## config.mk

```make
export PLATFORM = asap7
export DESIGN_NAME = ram_bank
export DESIGN_NICKNAME = d
export VERILOG_FILES = /design/src/rtl/ram_bank.sv
export SDC_FILE = /design/constraint.sdc
export NUM_CORES = 1
export LEC_CHECK = 0
export BUFFER_PORTS_ARGS = -buffer_cell BUFx2_ASAP7_75t_R
export CORE_ASPECT_RATIO = 0.7
export CORE_UTILIZATION = 55
export CORNER = BC
export CTS_BUF_LIST = BUFx2_ASAP7_75t_R BUFx4_ASAP7_75t_R BUFx8_ASAP7_75t_R
export CTS_CLUSTER_DIAMETER = 30
export DETAILED_ROUTE_END_ITERATION = 6
export PLACE_DENSITY = 0.72
export SYNTH_ARGS = -nofsm -noshare
export SYNTH_HDL_FRONTEND = slang
export SYNTH_SLANG_ARGS = --single-unit
```

## constraint.sdc

```tcl
# times in ps, capacitances in fF
create_clock -name clk -period 570 [get_ports clk]
set_clock_uncertainty 20 [all_clocks]
set_input_delay 28.5 -clock clk [delete_from_list [all_inputs] [get_ports clk]]
set_output_delay 28.5 -clock clk [all_outputs]
set_load 5 [all_outputs]
```

## src/rtl/ram_bank.sv

```systemverilog
// DEPTH x WIDTH register-file RAM with an asynchronous read port and a clear sequencer that zeroes every word.
// Optional compile-time feature: define RAM_BANK_BYPASS_EN for write-through of 'in' to 'out' during a load.
module ram_bank #(
    parameter int WIDTH = 16,
    parameter int DEPTH = 8,
    localparam int ADDR_W = $clog2(DEPTH)
) (
    input  logic              clk,
    input  logic              reset,
    input  logic [WIDTH-1:0]  in,
    input  logic              load,
    input  logic [ADDR_W-1:0] address,
    input  logic              clear,
    output logic [WIDTH-1:0]  out,
    output logic              busy
);

    localparam logic [ADDR_W-1:0] LAST_PTR = ADDR_W'(DEPTH - 1);

    typedef enum logic {
        CLEAR = 1'b0,
        READY = 1'b1
    } state_t;

    state_t            state_reg;
    state_t            state_next;
    logic [ADDR_W-1:0] ptr_reg;
    logic [ADDR_W-1:0] ptr_next;

    logic              user_we;
    logic              sweep_we;
    logic [WIDTH-1:0]  word_q [DEPTH];
    logic [WIDTH-1:0]  rd_data;

    // State register: reset restarts the sweep from word 0
    always_ff @(posedge clk) begin
        if (reset) begin
            state_reg <= CLEAR;
            ptr_reg   <= '0;
        end else begin
            state_reg <= state_next;
            ptr_reg   <= ptr_next;
        end
    end

    // Next-state logic; a clear request always restarts the sweep
    always_comb begin
        state_next = state_reg;
        ptr_next   = ptr_reg;
        case (state_reg)
            CLEAR: begin
                if (clear) begin
                    ptr_next = '0;
                end else if (ptr_reg == LAST_PTR) begin
                    state_next = READY;
                    ptr_next   = '0;
                end else begin
                    ptr_next = ptr_reg + 1'b1;
                end
            end
            READY: begin
                if (clear) begin
                    state_next = CLEAR;
                    ptr_next   = '0;
                end
            end
            default: begin
                state_next = CLEAR;
                ptr_next   = '0;
            end
        endcase
    end

    // Output decode; user writes only land in READY and lose to clear/reset
    always_comb begin
        busy     = (state_reg == CLEAR);
        user_we  = (state_reg == READY) && load && !clear && !reset;
        sweep_we = (state_reg == CLEAR) && !clear && !reset;
    end

    // One load-register per word, addressed by either the user or the sweep pointer
    genvar gi;
    generate
        for (gi = 0; gi < DEPTH; gi++) begin : g_word
            logic [WIDTH-1:0] word_reg;
            logic             sel_user;
            logic             sel_sweep;

            assign sel_user  = user_we  && (address == ADDR_W'(gi));
            assign sel_sweep = sweep_we && (ptr_reg == ADDR_W'(gi));

            always_ff @(posedge clk) begin
                if (sel_sweep) begin
                    word_reg <= '0;
                end else if (sel_user) begin
                    word_reg <= in;
                end
            end

            assign word_q[gi] = word_reg;
        end
    endgenerate

    assign rd_data = word_q[address];

    // Read port is combinational; contents are hidden while a sweep is in flight
    always_comb begin
`ifdef RAM_BANK_BYPASS_EN
        if (busy) begin
            out = '0;
        end else if (user_we) begin
            out = in;
        end else begin
            out = rd_data;
        end
`else
        out = busy ? '0 : rd_data;
`endif
    end

endmodule
```

==> impl_metrics.json, run 1 <==
{
  "status": "complete, no violations",
  "worst_ep_arrival_time_ps": 388,
  "worstPathRequired_ps": 605,
  "p_sw_frac": 0.2434,
  "grt_start_max_net_pins": 47,
  "synth-compound-area-share": 0.3243,
  "power.density_mw_per_mm2": 7523,
  "drc": 0,
  "clock_power_share": 0.405,
  "routedWlPerCell_um": 2.594,
  "ys_ff_latch": 132,
  "crit_family": "simple AND/OR/NAND/NOR gates",
  "fmax_mhz": 2832,
  "cts_resized": 0,
  "comb_power_share": 0.106,
  "yosysTopAreaCell": "DFFHQNx1",
  "drive_gt1_frac": 0.4065,
  "cts_made_buffers": 17,
  "p_sw_uw": 187.4,
  "place_congestion": 0.5521,
  "yosysMostFrequentCell": "OA211x2",
  "power_frac_seq": 0.489,
  "synth_area_leaders": "DFFHQNx1 40%, OA211x2 22%, NAND2x1 10%",
  "multi_input_area_um2": 46.66,
  "worstMarginPinSlew_ps": 229.0,
  "final_net_count": 812,
  "cts.htree.levels": 4,
  "setup_ws_ps": 217.0,
  "synth_common_cells": "178 x OA211x2, 132 x DFFHQNx1, 114 x NAND2x1, 96 x INVx1, 78 x AO21x1",
  "rows": 40,
  "drtAntennaViolNets": 0,
  "clk_path_buf_depth": 2,
  "post-route-min-period_ps": 353.0,
  "cts_root_buffer": "BUFx4",
  "start_kind": "flop",
  "synth.cell_area_um2": 95.85,
  "drtIter0Drc": 212,
  "synth_fp_nets": 778,
  "endpoint_kind": "flop",
  "p_int_uw": 582.3,
  "slew_viol_final": 0,
  "r2r_setup_slack_ps": 217,
  "hold_viol": 0,
  "area_growth_pct": 6.753,
  "grt_pass1_vias": 6460,
  "dp_slack_ps": 197.7,
  "yosysSeqAreaShare": 0.4016,
  "crit_path_max_fanout": 19,
  "post-route-period-util": 0.6194,
  "overflow": 0,
  "dpl.hpwl_um": 1355,
  "antenna_cells": 0,
  "core_area_um2": 169.7,
  "die_w_um": 17.78,
  "synthArstFlopShare": 0,
  "slowest_delay_ps": 71,
  "cts_tree": "built",
  "clk_latency_ps": 58,
  "path_buf_inv": 2,
  "synth_xor_area_frac": 0.001673,
  "synth_ff_type": "DFFHQNx1",
  "setup_tns_ps": 0,
  "die_h_um": 13.05,
  "setup_viol": 0,
  "crit_path_top_delay_cell": "AND4x1",
  "dr_total_vias": 7369,
  "slew_headroom": 0.2843,
  "rsz0062_at_grt": "no",
  "p_leak_nw": 67.96,
  "start_util": 0.5648,
  "nFillCells": 885,
  "syn_inst": 755,
  "synth_adder_area_share": 0,
  "hold_buffers": 38,
  "cts_sinks": 132,
  "ir_drop_uv": 3207,
  "synth_cell_type_count": 28,
  "ioPinCount": 40,
  "min_path_type": "in2reg",
  "synth_comb_area_leader": "compound AO/OA/AOI/OAI gates",
  "crit_path_cell_trace": "INVx1 -> AND4x1 -> BUFx3 -> NAND2x1 -> OA211x2",
  "yosys_warnings": 1,
  "synth-simple-area-share": 0.1608,
  "yosysTopAreaCellShare": 0.4016,
  "gr-usage-all-layers": 0.1220,
  "regArea_um2": 38.49,
  "dieArea_um2": 231.9,
  "largest_register_ff_count": 128,
  "postSynthAreaPerCell_um2": 0.1270,
  "crit_type": "reg2reg",
  "cts_setup_buffers": 0,
  "drv_cap": 0,
  "grt_pass1_wl_um": 3506,
  "routed_wl_um": 2288,
  "cts.reportedPaths.clkPinSlew_ps": 13,
  "io_buffers": 39,
  "viasPerCell": 8.355,
  "dr.pass1.iters": 4
}
## metrics by stage
step           total power, mW  hold WS [ps]  cell area (µm²)  utilization  std cells
2_1_floorplan           0.4494         19.58            95.85            -        755
3_3_place_gp            0.4610         30.48            95.03       0.5600        810
3_5_place_dp            0.4617         30.54            95.03       0.5600        810
4_1_cts                 0.7688        0.4124            102.2       0.6021        880
5_1_grt                 0.7857        0.4043            102.3       0.6029        882
6_report                0.7697         2.169            102.3       0.6029        882
## logic make-up (layout without fill, tap and decap cells)
| logic type | Yosys count | after routing |
|---|---|---|
| AOI/OAI and AO/OA | 283 | 283 |
| xor gates and xnor gates | 1 | 1 |
| buffers and inverters | 166 | 213 |
| DFF | 132 | 132 |
| and+or+nand+nor | 173 | 173 |
## worst reg2reg max path: cells and delay by family, from the launching register on
family                 cells  stage delay, ps
buffers and inverters      2             103
DFF                        1              69
and+or+nand+nor            2             117
AOI/OAI and AO/OA          1              42
## worst paths after layout
kind,depth (start not counted),endpoint,startpoint
setup / recovery,5,g_word[1].word_reg[7],state_reg
setup reg to reg,5,g_word[1].word_reg[7],state_reg
hold reg to reg,2,g_word[4].word_reg[13],g_word[4].word_reg[13]
hold / removal,4,g_word[4].word_reg[0],in[0]
## placed cells by master, fill, tap and decap left out
cell | netlist | final
OR5x1 | 4 | 4
BUFx2 | 43 | 81
OR2x2 | 2 | 2
OA211x2 | 178 | 178
NAND2x1 | 114 | 114
AOI21x1 | 1 | 1
BUFx3 | 12 | 5
AND2x2 | 13 | 13
AND5x1 | 1 | 1
AND4x1 | 2 | 2
INVx2 | 0 | 5
INVx1 | 96 | 96
OAI21x1 | 9 | 9
AO221x1 | 1 | 1
XNOR2x2 | 1 | 1
OR3x1 | 16 | 16
AND3x1 | 10 | 10
OR4x1 | 3 | 3
NOR2x1 | 7 | 7
AO21x1 | 78 | 78
OA33x2 | 8 | 8
AOI221x1 | 2 | 2
INVx4 | 0 | 3
INVx3 | 1 | 2
NAND2x2 | 1 | 1
DFFHQNx1 | 132 | 132
BUFx8 | 0 | 20
BUFx4 | 0 | 1
OA21x2 | 6 | 6
## power groups by stage
stage                     combinational (mW)  sequential (mW)  clock, mW
after CTS                             0.0807            0.376      0.312
after global placement                0.0741            0.387          0
after floorplan                       0.0636            0.386          0
after detailed placement              0.0748            0.387          0
final                                 0.0817            0.376      0.312
after global routing                  0.0851            0.377      0.324
## final cells by class
| type | count | share of cell area |
|---|---|---|
| Inverter | 97 | 0.04175 |
| Clock buffer | 23 | 0.03662 |
| Tap cell | 80 | 0.02280 |
| Clock inverter | 9 | 0.006127 |
| Sequential cell | 132 | 0.3762 |
| Timing Repair Buffer | 84 | 0.06056 |
| Multi-Input combinational cell | 457 | 0.4560 |
## per-layer routing
metal  vias up  global-route usage  routed length, µm
M1        2720                   -                  -
M2        4052              0.2964                898
M3         531              0.2387               1083
M4          64             0.03648                265
M5           2             0.02264                 38
M6           0                   0                  2
M7           -                   0                  0
No activity file was read; power rests on OpenSTA's default activity.
==> run 2, diff against run 1 <==
==> constraint.sdc (replaced) <==
# times in ps, capacitances in fF
create_clock -name clk -period 370 [get_ports clk]
set_clock_uncertainty 20 [all_clocks]
set_input_delay 18.5 -clock clk [delete_from_list [all_inputs] [get_ports clk]]
set_output_delay 18.5 -clock clk [all_outputs]
set_load 5 [all_outputs]
==> impl_metrics.json, run 2 (synthesis gave the netlist of run 1 again) <==
{
  "die_h_um": 13.05,
  "worstPathRequired_ps": 402,
  "worstMarginPinSlew_ps": 127.5,
  "start_kind": "flop",
  "worstHoldEndpoint": "g_word[3].word_reg[2]",
  "p_leak_nw": 70.98,
  "slew_headroom": 0.6017,
  "endpoint_kind": "flop",
  "status": "complete, no violations",
  "min_path_type": "in2reg",
  "final_common_cell": "OA211x2",
  "antenna_cells": 0,
  "layout_common_cells": "178 x OA211x2, 132 x DFFHQNx1, 114 x NAND2x1, 114 x BUFx2, 96 x INVx1",
  "gr-usage-all-layers": 0.1206,
  "die_w_um": 17.78,
  "cts.reportedPaths.clkPinSlew_ps": 12,
  "cts_tree": "built",
  "grt_pass1_vias": 6779,
  "slew_viol_final": 0,
  "rows": 40,
  "power_mw": 1.182,
  "overflow": 0,
  "ioPinCount": 40,
  "hold_viol": 0,
  "r2r-start": "state_reg",
  "cts.htree.levels": 4,
  "hold_buffers": 71,
  "cts_root_buffer": "BUFx4",
  "fmax_mhz": 3069,
  "place_congestion": 0.5753,
  "drv_cap": 0,
  "dieArea_um2": 231.9,
  "r2r_cells": 5,
  "drc": 0,
  "crit_path_top_delay_cell": "AND4x1",
  "cts_sinks": 132,
  "core_area_um2": 169.7,
  "cts_made_buffers": 17,
  "crit_path_max_fanout": 17,
  "dr_total_vias": 7541,
  "post-route-min-period_ps": 325.8,
  "setup_viol": 0,
  "crit_path_cell_trace": "INVx1 -> AND4x1 -> NAND2x1 -> OA211x2 -> BUFx2",
  "nFillCells": 916,
  "grt_start_max_net_pins": 47,
  "setup_tns_ps": 0,
  "clk_path_buf_depth": 2,
  "clk_latency_ps": 57,
  "r2r_setup_slack_ps": 44,
  "cts_resized": 0,
  "post-route-period-util": 0.8806,
  "hold_path_startpoint": "in[2]",
  "drtIter0Drc": 257,
  "io_buffers": 39,
  "cts_setup_buffers": 0,
  "ir_drop_uv": 5205,
  "largest_register_ff_count": 128,
  "crit_type": "reg2reg",
  "start_util": 0.5648,
  "drive_gt1_frac": 0.4340,
  "power.density_mw_per_mm2": 11220,
  "routed_wl_um": 2287,
  "routedWlPerCell_um": 2.483,
  "area_growth_pct": 9.964,
  "slowest_delay_ps": 71,
  "dpl.hpwl_um": 1419,
  "worst_ep_arrival_time_ps": 358,
  "viasPerCell": 8.188,
  "final_net_count": 853,
  "rsz0062_at_grt": "no",
  "dr.pass1.iters": 4,
  "min_path_cells": 5,
  "grt_pass1_wl_um": 3504,
  "timing.rr.end": "g_word[2].word_reg[3]",
  "drtAntennaViolNets": 0
}
[run 2: cell types whose count changed in the layout (fill, tap and decap cells not counted)]
cell    change
BUFx2      +33
BUFx3       +8
INVx4       -3
BUFx6f      +2
INVx2       -1
[run 2: power by group]
part | switching, mW | total [mW] | internal (mW) | leakage, nW
Sequential | 0.0163 | 0.580 | 0.564 | 20.4
Clock | 0.199 | 0.468 | 0.269 | 3.47
Combinational | 0.0621 | 0.134 | 0.0724 | 47.1
Total | 0.277 | 1.18 | 0.905 | 71.0
[run 2: metrics by stage]
step                      hold slack, ps  area, µm²  std cells  utilization  setup slack [ps]
final                              5.105      105.4        921       0.6210             44.18
after CTS                          2.981      105.4        921       0.6210             55.16
after global placement             26.68      96.02        820       0.5658             63.22
after floorplan                    9.576      95.85        755            -             150.4
after global routing               3.387      105.4        921       0.6210             40.00
after detailed placement           27.24      96.02        820       0.5658             56.45
[run 2: worst max-delay path by stage]
stage,startpoint,endpoint,slack (ps),cells past startpoint
after global placement,address[1],g_word[5].word_reg[6],63,5
after floorplan,state_reg,g_word[5].word_reg[0],150,6
after CTS,state_reg,g_word[2].word_reg[3],55,5
final,state_reg,g_word[2].word_reg[3],44,5
after detailed placement,address[1],g_word[5].word_reg[1],56,5
after global routing,state_reg,g_word[2].word_reg[3],40,5
[run 2: final cells by class]
| type | count | area (µm²) | area share |
|---|---|---|---|
| Clock inverter | 5 | 0.3062 | 0.002905 |
| Timing Repair Buffer | 125 | 9.448 | 0.08964 |
| Inverter | 97 | 4.272 | 0.04053 |
| Clock buffer | 25 | 3.893 | 0.03693 |
| Multi-Input combinational cell | 457 | 46.66 | 0.4427 |
| Tap cell | 80 | 2.333 | 0.02213 |
| Sequential cell | 132 | 38.49 | 0.3652 |
[run 2: routing by layer]
metal	share of wire	up-vias	global-route usage	routed length, µm
M1	-	2800	-	-
M2	0.38	4136	0.2899	880
M3	0.47	542	0.2408	1080
M4	0.12	63	0.03048	279
M5	0.021	0	0.02535	47
M6	0	0	0	0
M7	0	-	0	0
[run 2: critical path, delay by kind of cell, from the launching register on]
kind	cells	cell delay, ps
and+or+nand+nor	2	127
buffers and inverters	2	56
DFF	1	68
AOI/OAI and AO/OA	1	40
==> run 3, diff against run 2 <==
--- a/config.mk
+++ b/config.mk
@@ -7,12 +7,13 @@
 export LEC_CHECK = 0
 export BUFFER_PORTS_ARGS = -buffer_cell BUFx2_ASAP7_75t_R
 export CORE_ASPECT_RATIO = 0.7
-export CORE_UTILIZATION = 55
+export CORE_UTILIZATION = 51
 export CORNER = BC
 export CTS_BUF_LIST = BUFx2_ASAP7_75t_R BUFx4_ASAP7_75t_R BUFx8_ASAP7_75t_R
 export CTS_CLUSTER_DIAMETER = 30
+export CTS_CLUSTER_SIZE = 20
 export DETAILED_ROUTE_END_ITERATION = 6
-export PLACE_DENSITY = 0.72
+export PLACE_DENSITY = 0.68
 export SYNTH_ARGS = -nofsm -noshare
 export SYNTH_HDL_FRONTEND = slang
 export SYNTH_SLANG_ARGS = --single-unit
==> impl_metrics.json, run 3 (synthesis gave the netlist of run 1 again) <==
{
  "status": "complete, no violations",
  "min_path_type": "in2reg",
  "drv_cap": 0,
  "worst_ep_arrival_time_ps": 345,
  "crit_path_top_delay_cell": "DFFHQNx1",
  "io_buffers": 39,
  "dp.cells": 824,
  "dr_total_vias": 7567,
  "die_w_um": 18.39,
  "grt_pass1_vias": 6731,
  "cts.reportedPaths.clkPinSlew_ps": 13,
  "hold_viol": 0,
  "worstMarginPinSlew_ps": 124.3,
  "crit_type": "reg2reg",
  "grt_start_max_net_pins": 49,
  "dieArea_um2": 247.6,
  "min_path_cells": 5,
  "worstHoldEndpoint": "g_word[1].word_reg[2]",
  "viasPerCell": 8.163,
  "r2r_setup_slack_ps": 60,
  "dr.pass1.iters": 4,
  "rows": 42,
  "grt_pass1_wl_um": 3533,
  "power_frac_seq": 0.489,
  "p_leak_nw": 71.16,
  "nFillCells": 970,
  "start_kind": "flop",
  "crit_path_cell_trace": "INVx1 -> BUFx3 -> AND4x1 -> NAND2x1 -> OA211x2",
  "slowest_delay_ps": 68,
  "timing.rr.end": "g_word[5].word_reg[5]",
  "antenna_cells": 0,
  "power.density_mw_per_mm2": 11210,
  "r2r-start": "state_reg",
  "hold_path_startpoint": "in[2]",
  "multi_input_area_um2": 46.66,
  "cts_resized": 0,
  "place_congestion": 0.5690,
  "post-route-min-period_ps": 310.0,
  "setup_viol": 0,
  "clk_path_buf_depth": 2,
  "start_util": 0.5183,
  "clk_latency_ps": 58,
  "stdcell_count": 927,
  "final_common_cell": "OA211x2",
  "cts.htree.levels": 4,
  "cts_sinks": 132,
  "final_net_count": 854,
  "clock_power_share": 0.399,
  "regArea_um2": 38.49,
  "rsz0062_at_grt": "no",
  "layout_common_cells": "178 x OA211x2, 132 x DFFHQNx1, 114 x NAND2x1",
  "crit_family": "simple AND/OR/NAND/NOR gates",
  "area_growth_pct": 10.19,
  "comb_power_share": 0.112,
  "path_buf_inv": 2,
  "fmax_mhz": 3226,
  "crit_path_max_fanout": 18,
  "worstPathRequired_ps": 405,
  "cts_root_buffer": "BUFx4",
  "dpl.hpwl_um": 1452,
  "endpoint_kind": "flop",
  "fin_util": 0.5711,
  "drtAntennaViolNets": 0,
  "r2r_cells": 5,
  "p_sw_frac": 0.2485,
  "overflow": 0,
  "gr-usage-all-layers": 0.1138,
  "drc": 0,
  "drtIter0Drc": 242,
  "routed_wl_um": 2329,
  "postPlaceCellArea_um2": 96.14,
  "slew_headroom": 0.6115,
  "ioPinCount": 40,
  "p_sw_uw": 294.3,
  "largest_register_ff_count": 128,
  "drive_gt1_frac": 0.4353,
  "ir_drop_uv": 6063,
  "cts_tree": "built",
  "p_int_uw": 889.6,
  "cts_setup_buffers": 0,
  "post-route-period-util": 0.8377,
  "final_area_um2": 105.6,
  "core_area_um2": 184.9,
  "cts_made_buffers": 17,
  "die_h_um": 13.47,
  "routedWlPerCell_um": 2.512,
  "setup_tns_ps": 0,
  "slew_viol_final": 0
}
run 3: cell types whose count changed in the layout (fill, tap and decap cells not counted), sizes merged:
cell	previous run	this run
INV	102	106
BUF	150	148
run 3: worst max path at each step:
stage / end / cells past startpoint / slack (ps) / startpoint
finish: g_word[5].word_reg[5] / 5 / 60 / state_reg
global route: g_word[5].word_reg[5] / 5 / 54 / state_reg
CTS: g_word[5].word_reg[15] / 5 / 68 / state_reg
detailed placement: g_word[5].word_reg[2] / 5 / 63 / state_reg
global placement: g_word[5].word_reg[2] / 5 / 65 / state_reg
floorplan: g_word[5].word_reg[0] / 6 / 150 / state_reg
run 3: layout make-up:
type / count / share of cell area
clock buffer: 22 / 0.03382
sequential: 132 / 0.3644
multi-input combinational: 457 / 0.4417
inverter: 97 / 0.04045
clock inverter: 9 / 0.006212
timing repair buffer: 126 / 0.09014
tap: 84 / 0.02319
run 3: per-layer routing:
metal	track usage	wire [µm]	vias up
M7	0	0	-
M6	0	0	0
M5	0.02099	42	0
M4	0.03147	287	53
M3	0.2217	1086	612
M2	0.2785	913	4099
M1	-	-	2803
run 3: power groups by stage:
stage / logic (mW) / clock network [mW] / registers, mW
6_report: 0.132 / 0.472 / 0.579
5_1_grt: 0.138 / 0.489 / 0.580
4_1_cts: 0.131 / 0.471 / 0.580
3_5_place_dp: 0.117 / 0 / 0.596
3_3_place_gp: 0.116 / 0 / 0.596
2_1_floorplan: 0.0980 / 0 / 0.594
run 3: per-stage QoR:
stage	power (mW)	worst slack (ps)	hold WS (ps)
floorplan	0.6923	150.4	9.576
global placement	0.7117	65.06	26.80
detailed placement	0.7130	63.16	27.75
CTS	1.182	67.95	2.824
global route	1.207	54.42	1.205
finish	1.184	60.04	3.597
run 3: worst register-to-register path: stages, from the launching register on:
cell      delay (ps)
DFFHQNx1          68
INVx1             16
BUFx3             26
AND4x1            72
NAND2x1           61
OA211x2           44
run 3: timing repair:
item | CTS | global route
hold endpoints to repair | 132 | 0
endpoints found under the setup margin | 0 | 0
hold buffers | 72 | 0
